===== src/rtl/ydemux4to1_buf.sv =====
// Buffered 1-to-4 demultiplexer: one valid/ready input is steered by `c` into
// four independent lane FIFOs, each draining through its own valid/ready output.
module ydemux4to1_buf #(
  parameter int SIZE  = 8,
  parameter int DEPTH = 2
) (
  input  logic            clk,
  input  logic            rst_n,
  input  logic            in_valid,
  output logic            in_ready,
  input  logic [SIZE-1:0] a,
  input  logic [1:0]      c,
  output logic [3:0]      out_valid,
  input  logic [3:0]      out_ready,
  output logic [SIZE-1:0] z0,
  output logic [SIZE-1:0] z1,
  output logic [SIZE-1:0] z2,
  output logic [SIZE-1:0] z3,
  output logic [3:0]      lane_full
);

  localparam int AW = $clog2(DEPTH);
  localparam int CW = $clog2(DEPTH + 1);

  typedef logic [AW-1:0] ptr_t;
  typedef logic [CW-1:0] cnt_t;

  logic [SIZE-1:0] mem_q [4][DEPTH];
  ptr_t            rd_q  [4];
  ptr_t            rd_d  [4];
  ptr_t            wr_q  [4];
  ptr_t            wr_d  [4];
  cnt_t            cnt_q [4];
  cnt_t            cnt_d [4];
  logic [SIZE-1:0] z_q   [4];
  logic [SIZE-1:0] z_d   [4];
  logic [3:0]      push;
  logic [3:0]      pop;

  always_comb begin
    out_valid = '0;
    lane_full = '0;
    for (int i = 0; i < 4; i++) begin
      out_valid[i] = (cnt_q[i] != '0);
      lane_full[i] = (cnt_q[i] == cnt_t'(DEPTH));
    end
  end

  // Handshake: a transfer happens on an edge where valid && ready. in_ready
  // depends only on `c` and the registered full flags, so a full lane refuses
  // a push even in the cycle it is being popped; the producer retries.
  assign in_ready = !lane_full[c];

  always_comb begin
    push = '0;
    if (in_valid && in_ready) push[c] = 1'b1;
  end

  assign pop = out_valid & out_ready;

  // z is a registered copy of the head so it can hold its last word once empty.
  always_comb begin
    for (int i = 0; i < 4; i++) begin
      rd_d[i]  = rd_q[i];
      wr_d[i]  = wr_q[i];
      cnt_d[i] = cnt_q[i];
      z_d[i]   = z_q[i];
      if (push[i]) wr_d[i] = wr_q[i] + ptr_t'(1);
      if (pop[i])  rd_d[i] = rd_q[i] + ptr_t'(1);
      if (push[i] && !pop[i])      cnt_d[i] = cnt_q[i] + cnt_t'(1);
      else if (pop[i] && !push[i]) cnt_d[i] = cnt_q[i] - cnt_t'(1);
      if (pop[i]) begin
        if (cnt_q[i] > cnt_t'(1)) z_d[i] = mem_q[i][rd_d[i]];
        else if (push[i])         z_d[i] = a;
      end else if (push[i] && cnt_q[i] == '0) begin
        z_d[i] = a;
      end
    end
  end

  always_ff @(posedge clk or negedge rst_n) begin
    if (!rst_n) begin
      for (int i = 0; i < 4; i++) begin
        rd_q[i]  <= '0;
        wr_q[i]  <= '0;
        cnt_q[i] <= '0;
        z_q[i]   <= '0;
        for (int j = 0; j < DEPTH; j++) mem_q[i][j] <= '0;
      end
    end else begin
      for (int i = 0; i < 4; i++) begin
        rd_q[i]  <= rd_d[i];
        wr_q[i]  <= wr_d[i];
        cnt_q[i] <= cnt_d[i];
        z_q[i]   <= z_d[i];
        if (push[i]) mem_q[i][wr_q[i]] <= a;
      end
    end
  end

  assign z0 = z_q[0];
  assign z1 = z_q[1];
  assign z2 = z_q[2];
  assign z3 = z_q[3];

endmodule


===== config.mk =====
export PLATFORM = ihp-sg13g2
export DESIGN_NAME = ydemux4to1_buf
export DESIGN_NICKNAME = d
export VERILOG_FILES = /design/src/rtl/ydemux4to1_buf.sv
export SDC_FILE = /design/constraint.sdc
export NUM_CORES = 1
export LEC_CHECK = 0
export ABC_AREA = 1
export ABC_CLOCK_PERIOD_IN_PS = 2900
export BUFFER_PORTS_ARGS = -buffer_cell sg13g2_buf_2
export CAP_MARGIN = 20
export CORE_MARGIN = 20
export CORE_UTILIZATION = 29
export DETAILED_ROUTE_END_ITERATION = 16
export PLACE_DENSITY = 0.54
export SLEW_MARGIN = 40
export SYNTH_ARGS = -nofsm -noshare
export SYNTH_HDL_FRONTEND = slang
export SYNTH_SLANG_ARGS = --single-unit
export TNS_END_PERCENT = 10

===== constraint.sdc =====
create_clock -name clk -period 2.9 [get_ports clk]
set_input_delay 0.29 -clock clk [delete_from_list [all_inputs] [get_ports clk]]
set_output_delay 0.29 -clock clk [all_outputs]
set_load 0.1 [all_outputs]

After elaboration in Yosys (flattened, before gate mapping)
Index checks and enable logic that the tools add are counted.
{"block": "word_totals", "reg_bits": 112, "in_bits": 17, "word_cells": 179}
{"block": "op_classes", "n_addsub": 16, "n_lt_le_gt_ge": 18, "n_eq_ne": 8, "muxes": 57, "n_bitwise": 9, "reduce_logical": 47}
{"op": "$mux W8", "n": 32}
{"op": "$bwmux W16", "n": 4}
{"op": "$demux W8 S1", "n": 4}
{"op": "$reduce_bool A2 Y1", "n": 12}
{"op": "$logic_and A1 B1 Y1", "n": 18}
{"op": "$ge A2 B2 Y1 const B", "n": 8}
{"op": "$mux W2", "n": 8}
{"op": "$not A1 Y2", "n": 8}
{"op": "$ne A3 B2 Y1 const B", "n": 4}
{"op": "$logic_not A1 Y1", "n": 9}
{"op": "$add A1 B1 Y1 const B", "n": 8}
{"op": "$add A2 B1 Y2 const B", "n": 4}
{"op": "$eq A2 B2 Y1 const B", "n": 4}
{"op": "$gt A2 B1 Y1 const B", "n": 4}
{"op": "$logic_not A2 Y1", "n": 4}
{"op": "$lt A2 B1 Y1 const B", "n": 4}
{"op": "$reduce_and A2 Y1", "n": 4}
{"op": "$sub A2 B1 Y2 const B", "n": 4}
{"op": "$mux W1", "n": 6}
{"op": "$and A4 B4 Y4", "n": 1}
{"op": "$mux W4", "n": 1}
{"op": "$lt A2 B3 Y1 const B", "n": 1}
{"op": "$bmux W1 S2", "n": 1}
{"op": "$demux W1 S2", "n": 1}
{"op": "$ge A2 B1 Y1 const B", "n": 1}

Logic depth before layout (Yosys ltp)
Gate-level depths: netlist (run 1).
{"block": "logic_depth", "word_depth": 10, "depth_mapped": 12}

Least setup slack after synthesis (run 1)
No wires, ideal clock.
{"block": "synth_timing", "path_kind": "register to register", "startpoint": "register cnt_q[3] in the netlist's numbering", "endpoint": "register cnt_q[6] in the netlist's numbering", "setup_time_ns": 0.124, "t_arrival_ns": 1.854, "required_time_ns": 2.776, "setup_slack_ns": 0.922, "stages_incl_launch_ff": 9, "path_buffers": 0, "period_less_slack_ns": 1.978, "path_cell_list": "dfrbpq_1 -> inv_2 -> nor2_1 -> nand2_1 -> nand2_2 -> nor2_1 -> nand4_1 -> nand2_1 -> xor2_1"}
{"block": "synth_via", "elab_chain_len": 9}
{"element": "start: declaration", "line": "33", "rtl": "cnt_t cnt_q [4];"}
{"element": "start signal: indexed assignment", "line": "94", "rtl": "cnt_q[i] <= cnt_d[i];"}
{"element": "$eq A2 B2 Y1 (*)", "line": "45", "rtl": "lane_full[i] = (cnt_q[i] == cnt_t'(DEPTH));"}
{"element": "net lane_full[2]", "line": "19", "rtl": "output logic [3:0] lane_full"}
{"element": "$bmux W1 S2 (*)", "line": "52", "rtl": "assign in_ready = !lane_full[c];"}
{"element": "$mux W1 (not written as such) (*)", "line": "52"}
{"element": "$logic_not A1 Y1 (*)", "line": "52"}
{"element": "net in_ready", "line": "10", "rtl": "output logic in_ready,"}
{"element": "$logic_and A1 B1 Y1 (*)", "line": "56", "rtl": "if (in_valid && in_ready) push[c] = 1'b1;"}
{"element": "$mux W4 (*)", "line": "56"}
{"element": "$logic_not A1 Y1", "line": "71", "rtl": "else if (pop[i] && !push[i]) cnt_d[i] = cnt_q[i] - cnt_t'(1);"}
{"element": "$logic_and A1 B1 Y1", "line": "71"}
{"element": "$reduce_bool A2 Y1 (no line)"}
Mark *: on every way through the listed nets, which the timed path passes. The rest lies on a longest branch. The select of a mux whose other input is x is not followed.
A chain may end at the register's enable or synchronous reset.

Worst setup path in the final report (run 1)
{"block": "layout_timing", "startpoint": "register cnt_q[7] in the netlist's numbering", "endpoint": "register mem_q[30] in the netlist's numbering"}
{"block": "layout_via", "elab_chain_len": 6}
{"element": "$eq A2 B2 Y1", "line": "45"}
{"element": "$bmux W1 S2", "line": "52"}
{"element": "$mux W1 (not written as such)", "line": "52"}
{"element": "$logic_not A1 Y1", "line": "52"}
{"element": "$logic_and A1 B1 Y1", "line": "56"}
{"element": "$mux W4", "line": "56"}
{"element": "end signal: indexed assignment", "line": "96", "rtl": "if (push[i]) mem_q[i][wr_q[i]] <= a;"}
{"element": "end: declaration", "line": "28", "rtl": "logic [SIZE-1:0] mem_q [4][DEPTH];"}
No other way between the ends. The select of a mux whose other input is x is not followed.

==> results of run 1 <==
[registers in the layout, summed over array words and instances (netlist names)]
name	flops
z0	8
rd_q	4
z2	8
cnt_q	8
z3	8
mem_q	64
z1	8
wr_q	4
[final cells by class]
class                           instances  area share
Timing Repair Buffer                  113      0.0808
Multi-Input combinational cell        460       0.348
Sequential cell                       112       0.480
Inverter                               48      0.0259
Clock buffer                           17      0.0655
[cells in the final DEF, fill, tap and decap left out]
| cell type | n |
|---|---|
| sg13g2_xnor2_1 | 18 |
| sg13g2_a22oi_1 | 2 |
| sg13g2_nand3_1 | 43 |
| sg13g2_nor2_1 | 10 |
| sg13g2_o21ai_1 | 99 |
| sg13g2_buf_8 | 1 |
| sg13g2_buf_16 | 16 |
| sg13g2_nand4_1 | 8 |
| sg13g2_inv_2 | 7 |
| sg13g2_nand2b_1 | 40 |
| sg13g2_dfrbpq_1 | 112 |
| sg13g2_nand2_1 | 200 |
| sg13g2_xor2_1 | 2 |
| sg13g2_a21oi_1 | 12 |
| sg13g2_nor2_2 | 5 |
| sg13g2_inv_1 | 37 |
| sg13g2_buf_2 | 57 |
| sg13g2_buf_1 | 56 |
| sg13g2_inv_4 | 4 |
| sg13g2_nand3b_1 | 1 |
| sg13g2_nor3_2 | 1 |
| sg13g2_nand2_2 | 18 |
| sg13g2_nand2b_2 | 1 |
[worst paths after layout]
check / end / slack [ns] / cells after the start
max reg2reg: mem_q[30]$_DFFE_PN0P_ / 1.33 / 11
min in group clk: z1[2]$_DFFE_PN0P_ / 0.24 / 5
min: mem_q[0]$_DFFE_PN0P_ / 0.24 / 1
max: mem_q[30]$_DFFE_PN0P_ / 1.33 / 11
max in group asynchronous: mem_q[18]$_DFFE_PN0P_ / 1.89 / 4
min reg2reg: mem_q[43]$_DFFE_PN0P_ / 0.29 / 2
[stage by stage]
stage	worst slack (ns)	hold slack, ns	total power [mW]
after detailed placement	1.18	0.279	5.88
after global routing	1.15	0.233	7.46
after CTS	1.30	0.221	7.15
after floorplan	0.922	0.265	5.33
final	1.33	0.239	7.09
after global placement	1.23	0.277	5.88
[per-layer routing]
metal	vias to the layer above	track usage
Metal3	14	0.0822
Metal1	2383	-
Metal5	-	0
Metal4	0	0
Metal2	1886	0.123
[power by group]
group / switching (mW) / total, mW / internal [mW]
Sequential: 0.274 / 3.42 / 3.15
Clock: 0.428 / 1.26 / 0.826
Combinational: 1.72 / 2.41 / 0.694
[critical path, stage by stage (launching register included)]
cell and delay (ns):
sg13g2_dfrbpq_1 0.23, sg13g2_inv_4 0.05, sg13g2_nor2_2 0.04, sg13g2_nand2_1 0.05, sg13g2_nand2_2 0.06, sg13g2_nor3_2 0.26
sg13g2_nand2_2 0.16, sg13g2_inv_4 0.05, sg13g2_nand2b_1 0.13, sg13g2_buf_1 0.14, sg13g2_buf_1 0.15, sg13g2_o21ai_1 0.11
[logic make-up after synthesis]
| family | Yosys count | share of synthesized area |
|---|---|---|
| simple gates | 327 | 0.264 |
| compound gates | 113 | 0.102 |
| flops | 112 | 0.545 |
| buf+inv | 75 | 0.0593 |
| xor+xnor | 20 | 0.0289 |
==> results.txt, run 1 <==
Synthesis handed over a netlist of about 650 instances. The transition time of the tightest slew-check pin is 0.349 ns. The number of max-fanout violations in the final report was 1. For this run, the number of standard cells in the final layout without fillers is 750.

The run finished, with violations left. The maximum net fanout on the critical path is 8. STA classifies the critical path startpoint as a flip-flop. Subtracting the final worst setup slack from the clock period gives 1.57 ns. In the final routing, the length of wire on Metal2 measures 10.4 mm. VDD sags by at most 10.7 mV.

The final estimated routing congestion in global placement is approximately 0.47. The checks that failed: fanout limit. The routed via count came out at about 4,300. The synthesized design spends more area on one cell type than any other, namely sg13g2_dfrbpq_1. After legalization and detailed placement, the total HPWL measured roughly 15 mm. The area of the core is approximately 34,000 µm².

The cell total after placement came out at 733. For this block, the routed nets add up to between 15 and 20 mm of wire. The global-route wire length before repair is between 20 and 30 mm.

For this block, the initial DRC count from the detailed router was approximately 150. The post-synthesis sequential area ratio came out at 0.545. The core utilization of the finished layout is 0.339. Among all flip-flop cells after synthesis, the most frequent one is sg13g2_dfrbpq_1. The diode insertion count for antenna repair came out at 0.

The power density over cell area is 620 nW/µm². In the post-synthesis netlist, the biggest area contributors are sg13g2_dfrbpq_1 55%, sg13g2_nand2_1 14%, sg13g2_o21ai_1 8.9%. The full die area is between 50,000 and 60,000 µm². After detailed placement, the total cell area comes to about 11,000 µm².

The sequential cells in the finished layout cover a total of 5490 µm². The ratio of cells with drive above 1 in the final layout is 0.147. The hold-fix buffer count after cts is 0.

The global-route usage over all layers came out at 0.0502. By instance count, the leading cell after synthesis is sg13g2_nand2_1. The initial antenna violation count came out at 0. The worst setup path is captured at a flip-flop. The relative area change from synthesis to final layout came out at 13.6%. The origin of the critical flop-to-flop path is cnt_q[7]$_DFFE_PN0P_.

The area taken by multi-input logic gates came out at approximately 4000 µm². The tool flagged a number of max-cap violations equal to 0. The routed length on Metal4 is between 90 and 100 µm. The proportion of netlist area held by the largest area contributor is 0.545. The average vias per placed instance is roughly 5.7. 58 I/O pins were placed. The number of setup buffers added after CTS is 0. The critical path starts at cnt_q[7]$_DFFE_PN0P_. For this design the static power due to leakage is approximately 1400 nW. The total number of tap cells came out at 0. The sum of negative setup slack is 0 ns. The total nets after synthesis came out at around 660. The share of the clock period used by the worst path after layout is 0.542. The via count of the first global-routing pass came out at about 4,500. In the detailed route, the total length drawn on Metal3 is roughly 8.4 mm.

The width of the die is between 200 and 250 µm. The number of storage elements in the synthesis netlist is about 110. The clock sink count came out at between 100 and 150.

After clock tree synthesis, the clock-pin slew on the worst setup and hold paths is 0.03 ns. In the synthesized netlist, the cells that appear most often are 200 x sg13g2_nand2_1, 112 x sg13g2_dfrbpq_1, 99 x sg13g2_o21ai_1. The post-synthesis average cell area came out at between 15 and 20 µm².

After detailed routing, no signal wire sits above Metal4. The final number of hold-violating endpoints was 0. The max-slew headroom at the worst pin came out at 0.861. The final design instance area without fill came out at 11,400 µm². The number of pins with negative max-slew slack in the final report came to 0. The count of cell types in the netlist is 23.

The number of placement rows is 48. The effective utilization at floorplan is 0.299. The Yosys warning count is 1. The number of H-tree levels came out at 4. Gates resized during post-CTS repair numbered 0.

The number of buffers inserted by port buffering is 57. The combined area of all synthesized cells came out at slightly above 10,000 µm². The buffer levels on the longest clock path is 2. The first TritonRoute pass finished after 4 iterations.

Setup repair after global routing left no endpoint under its margin. The number of buffers added by the clock tree synthesis step is 17. The data arrival time at the worst-slack endpoint is 1.74 ns. Clock skew on the completed layout was measured at approximately 0.0031 ns. The clock tree from TritonCTS is built. By startpoint and endpoint, the worst setup path is classified as reg2reg. The layout net count is ~770. The total of fill cells in the finished design is between 2,000 and 2,500.

The clock root buffer is sg13g2_buf_8. Setup violations remaining at the end of the flow were counted as 0. Derived from the worst setup path, the maximum achievable clock frequency is ~0.64 GHz. Entering global routing, the biggest net connects 17 pins. The remaining global-route overflow came out at 0. The detailed-route DRC error count is 0. The clock network latency to the later pin of the worst-skew pair is ~0.30 ns.

Dividing the detail-routed wire length by the instance count gives between 20 and 30 µm. The post-detailed-route count of antenna-violating nets came out at 0. The worst endpoint required time is just over 3 ns. From bottom edge to top edge, the die measures between 200 and 250 µm. The min-delay analysis places its worst path in the category in2async.
No activity file was read; power rests on OpenSTA's default activity.
==> inputs of run 2 (changes only) <==
Settings changed: ABC_CLOCK_PERIOD_IN_PS 2900 to 1460.
Clock period 2.9 ns to 1.46 ns, I/O delays scaled along.
==> run 2 against run 1 <==
Hold slack lost 0.15 ns. Routed wire length rose by 3.7%. Register-to-register slack got worse by 1.2 ns. Flip-flop and latch count did not move. Clock power increased by 98%. Critical path type unchanged. Maximum frequency rose by 19%. The flow still finishes with violations (fanout limit). Combinational power grew 100%. Setup slack worse by 1.2 ns. Sequential share of layout area decreased by 0.96 points. Design area increased by 2.0%. Critical endpoint is now mem_q[28]$_DFFE_PN0P_. Critical path depth unchanged.
==> results.txt, run 2 (synthesis gave the netlist of run 1 again) <==
The routed via count is 4,545 (was 4,283). Most used cells in the layout excluding fill and tap cells: 198 x sg13g2_nand2_1, 112 x sg13g2_dfrbpq_1, 99 x sg13g2_o21ai_1 (was 200 x sg13g2_nand2_1, 112 x sg13g2_dfrbpq_1, 99 x sg13g2_o21ai_1). The ratio of cells with drive above 1 in the final layout is 0.162 (was 0.147). The most common cell after layout, fill and taps aside is sg13g2_nand2_1 (unchanged). The max-slew headroom at the worst pin was 0.865 (was 0.861). The achievable frequency is 0.758 GHz (was 0.636 GHz). The category of the most critical setup path was reg2reg (unchanged).

The number of max-fanout violations in the final report is 1 (unchanged). The setup-violating endpoint count in the final report is 0 (unchanged). The final design instance area without fill is 11,700 µm² (was 11,400 µm²). The iteration-0 DRC count of the detailed router is 207 (was 154). The number of optimization iterations in the first detailed-route pass was 4 (unchanged). The shortest clock period the worst path allows after layout was 1.32 ns (was 1.57 ns).

The width of the die is 226 µm (unchanged). The tightest hold margin came out at 0.0842 ns (was 0.239 ns). The power spent charging and discharging nets is 4.87 mW (was 2.42 mW). The total wire length is 19.6 mm (was 18.9 mm). The clock root buffer was sg13g2_buf_8 (unchanged). The number of flip-flops under the largest register name came out at 64 (unchanged). Counting stages on the worst path, the most repeated cell is sg13g2_nand2_2. The transition time of the tightest slew-check pin is 0.339 ns (was 0.349 ns). The post-CTS resize count came to 0 (unchanged).

The post-CTS clock slew at the launch and capture registers of the worst setup and hold paths came out at 0.03 ns (about the same). The remaining global-route overflow is 0 (unchanged). The number of placement rows came out at 48 (unchanged). The worst endpoint required time was 1.63 ns (was 3.07 ns). The static leakage is 1430 nW (was 1450 nW). The effective utilization at floorplan is 0.299 (unchanged). The share of the clock period used by the worst path after layout came to 0.903 (was 0.542).

The number of pins with negative max-slew slack in the final report is 0 (unchanged). The buffer levels on the longest clock path is 2 (unchanged). Result of the run: complete, but fails checks (unchanged). The vertical extent of the die is 226 µm (unchanged). The global-route usage over all layers is 0.0520 (was 0.0502).

The register bank with the most flops was mem_q (unchanged). The clock sink count came out at 112 (unchanged). The number of buffers inserted by port buffering came out at 57 (unchanged). The average vias per placed instance came out at 5.86 (was 5.71). The largest voltage drop on the vdd net came out at 14.8 mV (was 10.7 mV). The pin count of the biggest net entering global routing is 17 (unchanged). The initial antenna violation count came out at 0 (unchanged).

The cell-internal power came to 9.34 mW (was 4.67 mW). The total number of tap cells is 0 (unchanged). The HPWL reported at the end of detailed placement came to 15.4 mm (was 14.6 mm). The data arrival time at the worst-slack endpoint is 1.48 ns (was 1.74 ns).

The reg-to-reg setup timing slack is 0.14 ns (was 1.33 ns). The clock network power share is 0.175 (was 0.177). The I/O pin count came out at 58 (unchanged).

The relative area change from synthesis to final layout came to 15.9% (was 13.6%). The global-route wire length before repair is 30.4 mm (was 29.2 mm). The power density over cell area is 1220 nW/µm² (was 620 nW/µm²). The full die area came out at 51,200 µm² (unchanged). The clock network latency to the later pin of the worst-skew pair came out at 0.30 ns (about the same).

The count of maximum capacitance violations came to 0 (unchanged). The critical path's largest stage delay came to 0.21 ns (was 0.26 ns). Critical path cell sequence: inv_4, nor2_2, nand2_2, nand2_2, nor3_2, buf_2, nand2_2, inv_4, nand2b_1, buf_1, o21ai_1 (was inv_4, nor2_2, nand2_1, nand2_2, nor3_2, nand2_2, inv_4, nand2b_1, buf_1, buf_1, o21ai_1). The clock tree from TritonCTS is built (unchanged). The worst hold path class is in2async (unchanged). The sequential share of power came out at 0.477 (was 0.483).

The hold-fix buffer count after cts came out at 0 (unchanged). The maximum net fanout on the critical path is 8 (unchanged). The routed wirelength normalized by instance count was 25.3 µm (was 25.2 µm). The number of buffers added by the clock tree synthesis step is 17 (unchanged).

The final worst clock skew came out at 0.00527 ns (was 0.00310 ns). The cell with the biggest individual delay on the critical path is sg13g2_dfrbpq_1 (was sg13g2_nor3_2). The endpoint class of the critical path is a flip-flop (unchanged). The kind of launch point of the worst setup path is a flip-flop (unchanged). The switching part of the total power came out at 0.342 (was 0.341).

Violations in the final reports: fanout limit (unchanged). The area of the core is 33,700 µm² (unchanged). The post-detailed-route count of antenna-violating nets is 0 (unchanged). The layout net count was 795 (was 769).

Unrepaired setup endpoints after global routing: yes (was no). The number of setup buffers added after CTS is 0 (unchanged). The diode insertion count for antenna repair was 0 (unchanged). The number of H-tree levels is 4 (unchanged). The total power after layout is 14.2 mW (was 7.09 mW).

The post-place instance area is 10,900 µm² (was 10,700 µm²). The final number of hold-violating endpoints came out at 0 (unchanged). The final estimated routing congestion in global placement is 0.478 (was 0.472). The detailed-route DRC error count came out at 0 (unchanged). The relative contribution of combinational cells to total power is 0.348 (was 0.340).

The via count of the first global-routing pass is 4,668 (was 4,503).
[run 2: changes by cell type in the layout (fill, tap and decap cells not counted), sizes merged]
cell  before  now
buf      130  156
[run 2: stage by stage]
step	setup WS, ns	TNS, ns	instances	utilization
2_1_floorplan	-0.179	-1.72	647	-
3_3_place_gp	0.103	0	759	0.324
3_5_place_dp	0.0596	0	759	0.324
4_1_cts	0.0780	0	776	0.346
5_1_grt	-0.00118	-0.00118	776	0.346
6_report	0.142	0	776	0.346
[run 2: power groups by stage]
stage | logic (mW) | registers (mW) | clock network, mW
6_report | 4.94 | 6.78 | 2.49
5_1_grt | 5.41 | 6.91 | 2.63
4_1_cts | 4.99 | 6.80 | 2.54
3_5_place_dp | 4.97 | 6.83 | 0
3_3_place_gp | 4.94 | 6.84 | 0
2_1_floorplan | 2.57 | 8.04 | 0
[run 2: final timing paths]
check / startpoint / to / cells after the start
max: cnt_q[7]$_DFFE_PN0P_ / mem_q[28]$_DFFE_PN0P_ / 11
min: rst_n / mem_q[41]$_DFFE_PN0P_ / 1
max reg2reg: cnt_q[7]$_DFFE_PN0P_ / mem_q[28]$_DFFE_PN0P_ / 11
min reg2reg: mem_q[10]$_DFFE_PN0P_ / mem_q[10]$_DFFE_PN0P_ / 2
max in group asynchronous: rst_n / mem_q[30]$_DFFE_PN0P_ / 3
min in group clk: a[7] / mem_q[7]$_DFFE_PN0P_ / 3
[run 2: routing by layer]
layer   up-vias  track usage  wire [µm]
Metal1     2439            -          -
Metal2     2081        0.131      10900
Metal3       25       0.0824       8650
Metal4        0            0        112
Metal5        -            0          0
[run 2: cell type report]
class                   count  area (µm²)
clock buffers              17         749
repair buffers            139        1140
flip-flops and latches    112        5490
fillers                  2225       22000
inverters                  48         296
multi-input cells         460        4000
[run 2: worst max-delay path: cells and delay by family (launching register included)]
kind | cells | cell delay (ns)
buf+inv | 4 | 0.39
simple gates | 6 | 0.48
compound gates | 1 | 0.11
flops | 1 | 0.21
==> inputs of run 3 (changes only) <==
Settings changed: ABC_AREA 1 to 0.
==> run 3 against run 2 <==
Maximum frequency decreased by 3.3%. Highest routed layer unchanged. Die area decreased by 5.5%. Hold slack got worse by 0.062 ns. Sequential share of layout area increased by 3.8 points. First-iteration DRC count decreased by 45%. Setup slack got worse by 0.046 ns. Combinational power decreased by 38%. Critical path type is now reg2out. Via count decreased by 25%. The run still ends with fanout limit unresolved. Synthesized area decreased by 6.6%. Non-clock buffer count decreased by 25. Clock power about the same. Register-to-register slack improved by 0.12 ns.
==> results.txt, run 3 <==
The power density over cell area is 1110 nW/µm² (was 1220 nW/µm²). The buffer levels on the longest clock path is 2 (unchanged). The global-route wire length before repair came out at 27.5 mm (was 30.4 mm). The sum of negative setup slack came out at 0 ns (unchanged). Most used cells in the layout excluding fill and tap cells: 112 x sg13g2_dfrbpq_1, 96 x sg13g2_mux2_1, 65 x sg13g2_buf_2 (was 198 x sg13g2_nand2_1, 112 x sg13g2_dfrbpq_1, 99 x sg13g2_o21ai_1).

The post-detailed-route count of antenna-violating nets came out at 0 (unchanged). The routed length on Metal4 is 91 µm (was 112 µm). The HPWL reported at the end of detailed placement is 13.7 mm (was 15.4 mm). The number of buffers added by the clock tree synthesis step is 17 (unchanged). The number of pins with negative max-slew slack in the final report is 0 (unchanged). The cell taking the most area after synthesis is sg13g2_dfrbpq_1 (unchanged). The number of non-filler instances in the completed layout is 542 (was 776). The share of the clock period used by the worst path after layout came to 0.934 (was 0.903).

The relative area change from synthesis to final layout is 14.9% (was 15.9%). Dominant cells by area after synthesis: sg13g2_dfrbpq_1 58%, sg13g2_mux2_1 19%, sg13g2_o21ai_1 4.1% (was sg13g2_dfrbpq_1 55%, sg13g2_nand2_1 14%, sg13g2_o21ai_1 8.9%). The post-CTS clock slew at the launch and capture registers of the worst setup and hold paths came out at 0.03 ns (about the same). The worst path buffer plus inverter count came to 3 (was 4). Commonest cells in the netlist: 112 x sg13g2_dfrbpq_1, 96 x sg13g2_mux2_1, 42 x sg13g2_o21ai_1 (was 200 x sg13g2_nand2_1, 112 x sg13g2_dfrbpq_1, 99 x sg13g2_o21ai_1).

The final estimated routing congestion in global placement was 0.481 (was 0.478). The total wire length came out at 18.0 mm (was 19.6 mm). The transition time of the tightest slew-check pin came to 0.330 ns (was 0.339 ns). The initial antenna violation count came out at 0 (unchanged).

The dominant combinational cell family by area after synthesis is multiplexers (was simple AND/OR/NAND/NOR gates). The vertical extent of the die is 220 µm (was 226 µm). The detailed-route DRC error count came to 0 (unchanged). The width of the die came out at 220 µm (was 226 µm).

The cell with the biggest individual delay on the critical path is sg13g2_dfrbpq_1 (unchanged). The number of max-fanout violations in the final report was 1 (unchanged). The prevailing post-synth register cell is sg13g2_dfrbpq_1 (unchanged). The final worst clock skew came to 0.00439 ns (was 0.00527 ns). The post-synthesis compound-gate area fraction came to 0.0866 (was 0.102). The average vias per placed instance came out at 6.32 (was 5.86). The data arrival time at the worst-slack endpoint came to 1.22 ns (was 1.48 ns). The most common cell after layout, fill and taps aside is sg13g2_dfrbpq_1 (was sg13g2_nand2_1). The post-synthesis average cell area is 21.2 µm² (was 15.5 µm²). The number of flip-flops under the largest register name is 64 (unchanged).

The total power after layout is 11.9 mW (was 14.2 mW). The endpoint class of the critical path is a primary output (was flip-flop). The register bank with the most flops is mem_q (unchanged). The count of cell types in the netlist is 26 (was 23). The category of the most critical setup path is reg2out (was reg2reg). The shortest clock period the worst path allows after layout is 1.36 ns (was 1.32 ns). The effective utilization at floorplan came out at 0.301 (was 0.299). The number of H-tree levels is 4 (unchanged). The clock sink count was 112 (unchanged). The total of fill cells in the finished design is 1,961 (was 2,225). Violations in the final reports: fanout limit (unchanged). The number of placement rows is 46 (was 48). The layout net count came to 561 (was 795). The I/O pin count was 58 (unchanged). The tightest hold margin was 0.0218 ns (was 0.0842 ns). The pin count of the biggest net entering global routing was 17 (unchanged). The clock tree from TritonCTS was built (unchanged). The length of routed Metal3 wiring is 8.17 mm (was 8.65 mm). The ratio of cells with drive above 1 in the final layout was 0.173 (was 0.162). The setup-violating endpoint count in the final report was 0 (unchanged). Critical path cell sequence: nor2b_2, buf_1, mux4_1, inv_1, buf_2 (was inv_4, nor2_2, nand2_2, nand2_2, nor3_2, buf_2, nand2_2, inv_4, nand2b_1, buf_1, o21ai_1).

The global-route usage over all layers came to 0.0511 (was 0.0520). The post-synthesis sequential area ratio came out at 0.584 (was 0.545). The routed wirelength normalized by instance count is 33.1 µm (was 25.3 µm). The leading cell type by number of instances after synthesis is sg13g2_dfrbpq_1 (was sg13g2_nand2_1). The critical path's largest stage delay was 0.24 ns (was 0.21 ns). The maximum net fanout on the critical path is 6 (was 8). The combined area of all synthesized cells came out at 9390 µm² (was 10,100 µm²). The final number of hold-violating endpoints is 0 (unchanged). The routed length on Metal2 came out at 9.69 mm (was 10.9 mm). The number of optimization iterations in the first detailed-route pass came out at 4 (unchanged).

The proportion of netlist area held by the largest area contributor is 0.584 (was 0.545). Result of the run: complete, but fails checks (unchanged). The portion of netlist area occupied by mux cells is 0.190 (was 0). The total nets after synthesis came to 460 (was 664). The Yosys warning count came out at 1 (unchanged). The clock network latency to the later pin of the worst-skew pair is 0.30 ns (about the same).

The kind of launch point of the worst setup path was a flip-flop (unchanged). The clock root buffer is sg13g2_buf_8 (unchanged). The number of buffers inserted by port buffering came out at 57 (unchanged). The hold-fix buffer count after cts is 0 (unchanged). The area of the core is 31,200 µm² (was 33,700 µm²). The number of storage elements in the synthesis netlist came out at 112 (unchanged). The max-slew headroom at the worst pin is 0.868 (was 0.865).

The routed via count is 3,424 (was 4,545). The cell total after placement is 524 (was 759). The worst endpoint required time was 1.31 ns (was 1.63 ns). The simple-gate portion of the synthesized area came to 0.0744 (was 0.264).

Unrepaired setup endpoints after global routing: no (was yes). The worst hold path class is in2reg (was in2async). The static leakage is 1350 nW (was 1430 nW). The largest voltage drop on the vdd net came out at 7.03 mV (was 14.8 mV). The largest delay contributor family on the critical path was buffers and inverters (was simple AND/OR/NAND/NOR gates). The synthesized instance count was 443 (was 647). The achievable frequency came to 0.733 GHz (was 0.758 GHz).

The remaining global-route overflow came out at 0 (unchanged). The full die area is 48,400 µm² (was 51,200 µm²). The total number of tap cells was 0 (unchanged). The synthesized-area fraction occupied by xor and xnor cells is 0.0124 (was 0.0289). The iteration-0 DRC count of the detailed router came out at 113 (was 207). The diode insertion count for antenna repair is 0 (unchanged). The count of maximum capacitance violations came out at 0 (unchanged).

The via count of the first global-routing pass came out at 3,757 (was 4,668).
==> run 3: cell types whose count changed after synthesis, moves of 8 or more <==
cell | before | now
sg13g2_nand2_1 | 200 | 16
sg13g2_mux2_1 | 0 | 96
sg13g2_o21ai_1 | 99 | 42
sg13g2_nand3_1 | 43 | 3
sg13g2_nand2b_1 | 40 | 4
sg13g2_a22oi_1 | 2 | 25
sg13g2_nand2_2 | 18 | 0
sg13g2_xnor2_1 | 18 | 4
sg13g2_nor2b_1 | 0 | 11
sg13g2_nand4_1 | 8 | 0
==> run 3: final timing paths <==
kind | startpoint | end | slack [ns] | cells past startpoint
worst min-delay path | out_ready[3] | cnt_q[1]$_DFFE_PN0P_ | 0.02 | 2
worst max register to register | cnt_q[1]$_DFFE_PN0P_ | mem_q[2]$_DFFE_PN0P_ | 0.26 | 6
worst max-delay path | cnt_q[1]$_DFFE_PN0P_ | in_ready | 0.1 | 5
worst min register to register | wr_q[2]$_DFFE_PN0P_ | wr_q[2]$_DFFE_PN0P_ | 0.29 | 1
min in group asynchronous | rst_n | mem_q[30]$_DFFE_PN0P_ | 0.17 | 2
max in group asynchronous | rst_n | z3[1]$_DFFE_PN0P_ | 0.88 | 4
==> run 3: final cells by class <==
type,count,area [µm²],share of cell area
timing repair buffer,114,962,0.0891
inverter,34,185,0.0171
sequential,112,5490,0.508
clock buffer,17,749,0.0694
multi-input combinational,265,3410,0.316
==> run 3: repair_timing <==
item / 4_1_cts / 5_1_grt
setup buffers: 1 / 0
setup endpoints to repair: 1 / 0
resized for setup: 0 / 0
==> run 3: through the flow <==
stage	util	setup slack [ns]	area, µm²
global route	0.346	0.00825	10800
finish	0.346	0.0960	10800
CTS	0.346	0.0540	10800
global placement	0.321	0.219	10000
detailed placement	0.321	0.184	10000
floorplan	-	0.125	9390
==> run 3: kinds of logic after synthesis <==
| logic type | Yosys count |
|---|---|
| buf+inv | 66 |
| compound gates | 83 |
| flops | 112 |
| mux | 97 |
| xor+xnor | 8 |
| simple gates | 77 |
==> run 3: layer usage <==
metal   track usage  up-vias  part of all wire
Metal2        0.125     1573              0.54
Metal5            0        -                 0
Metal1            -     1828                 -
Metal4            0        0            0.0051
Metal3       0.0840       23              0.46
==> run 3: power breakdown <==
part | switching (mW) | internal (mW)
combinational | 1.83 | 1.23
sequential | 0.498 | 5.91
clock | 0.833 | 1.64
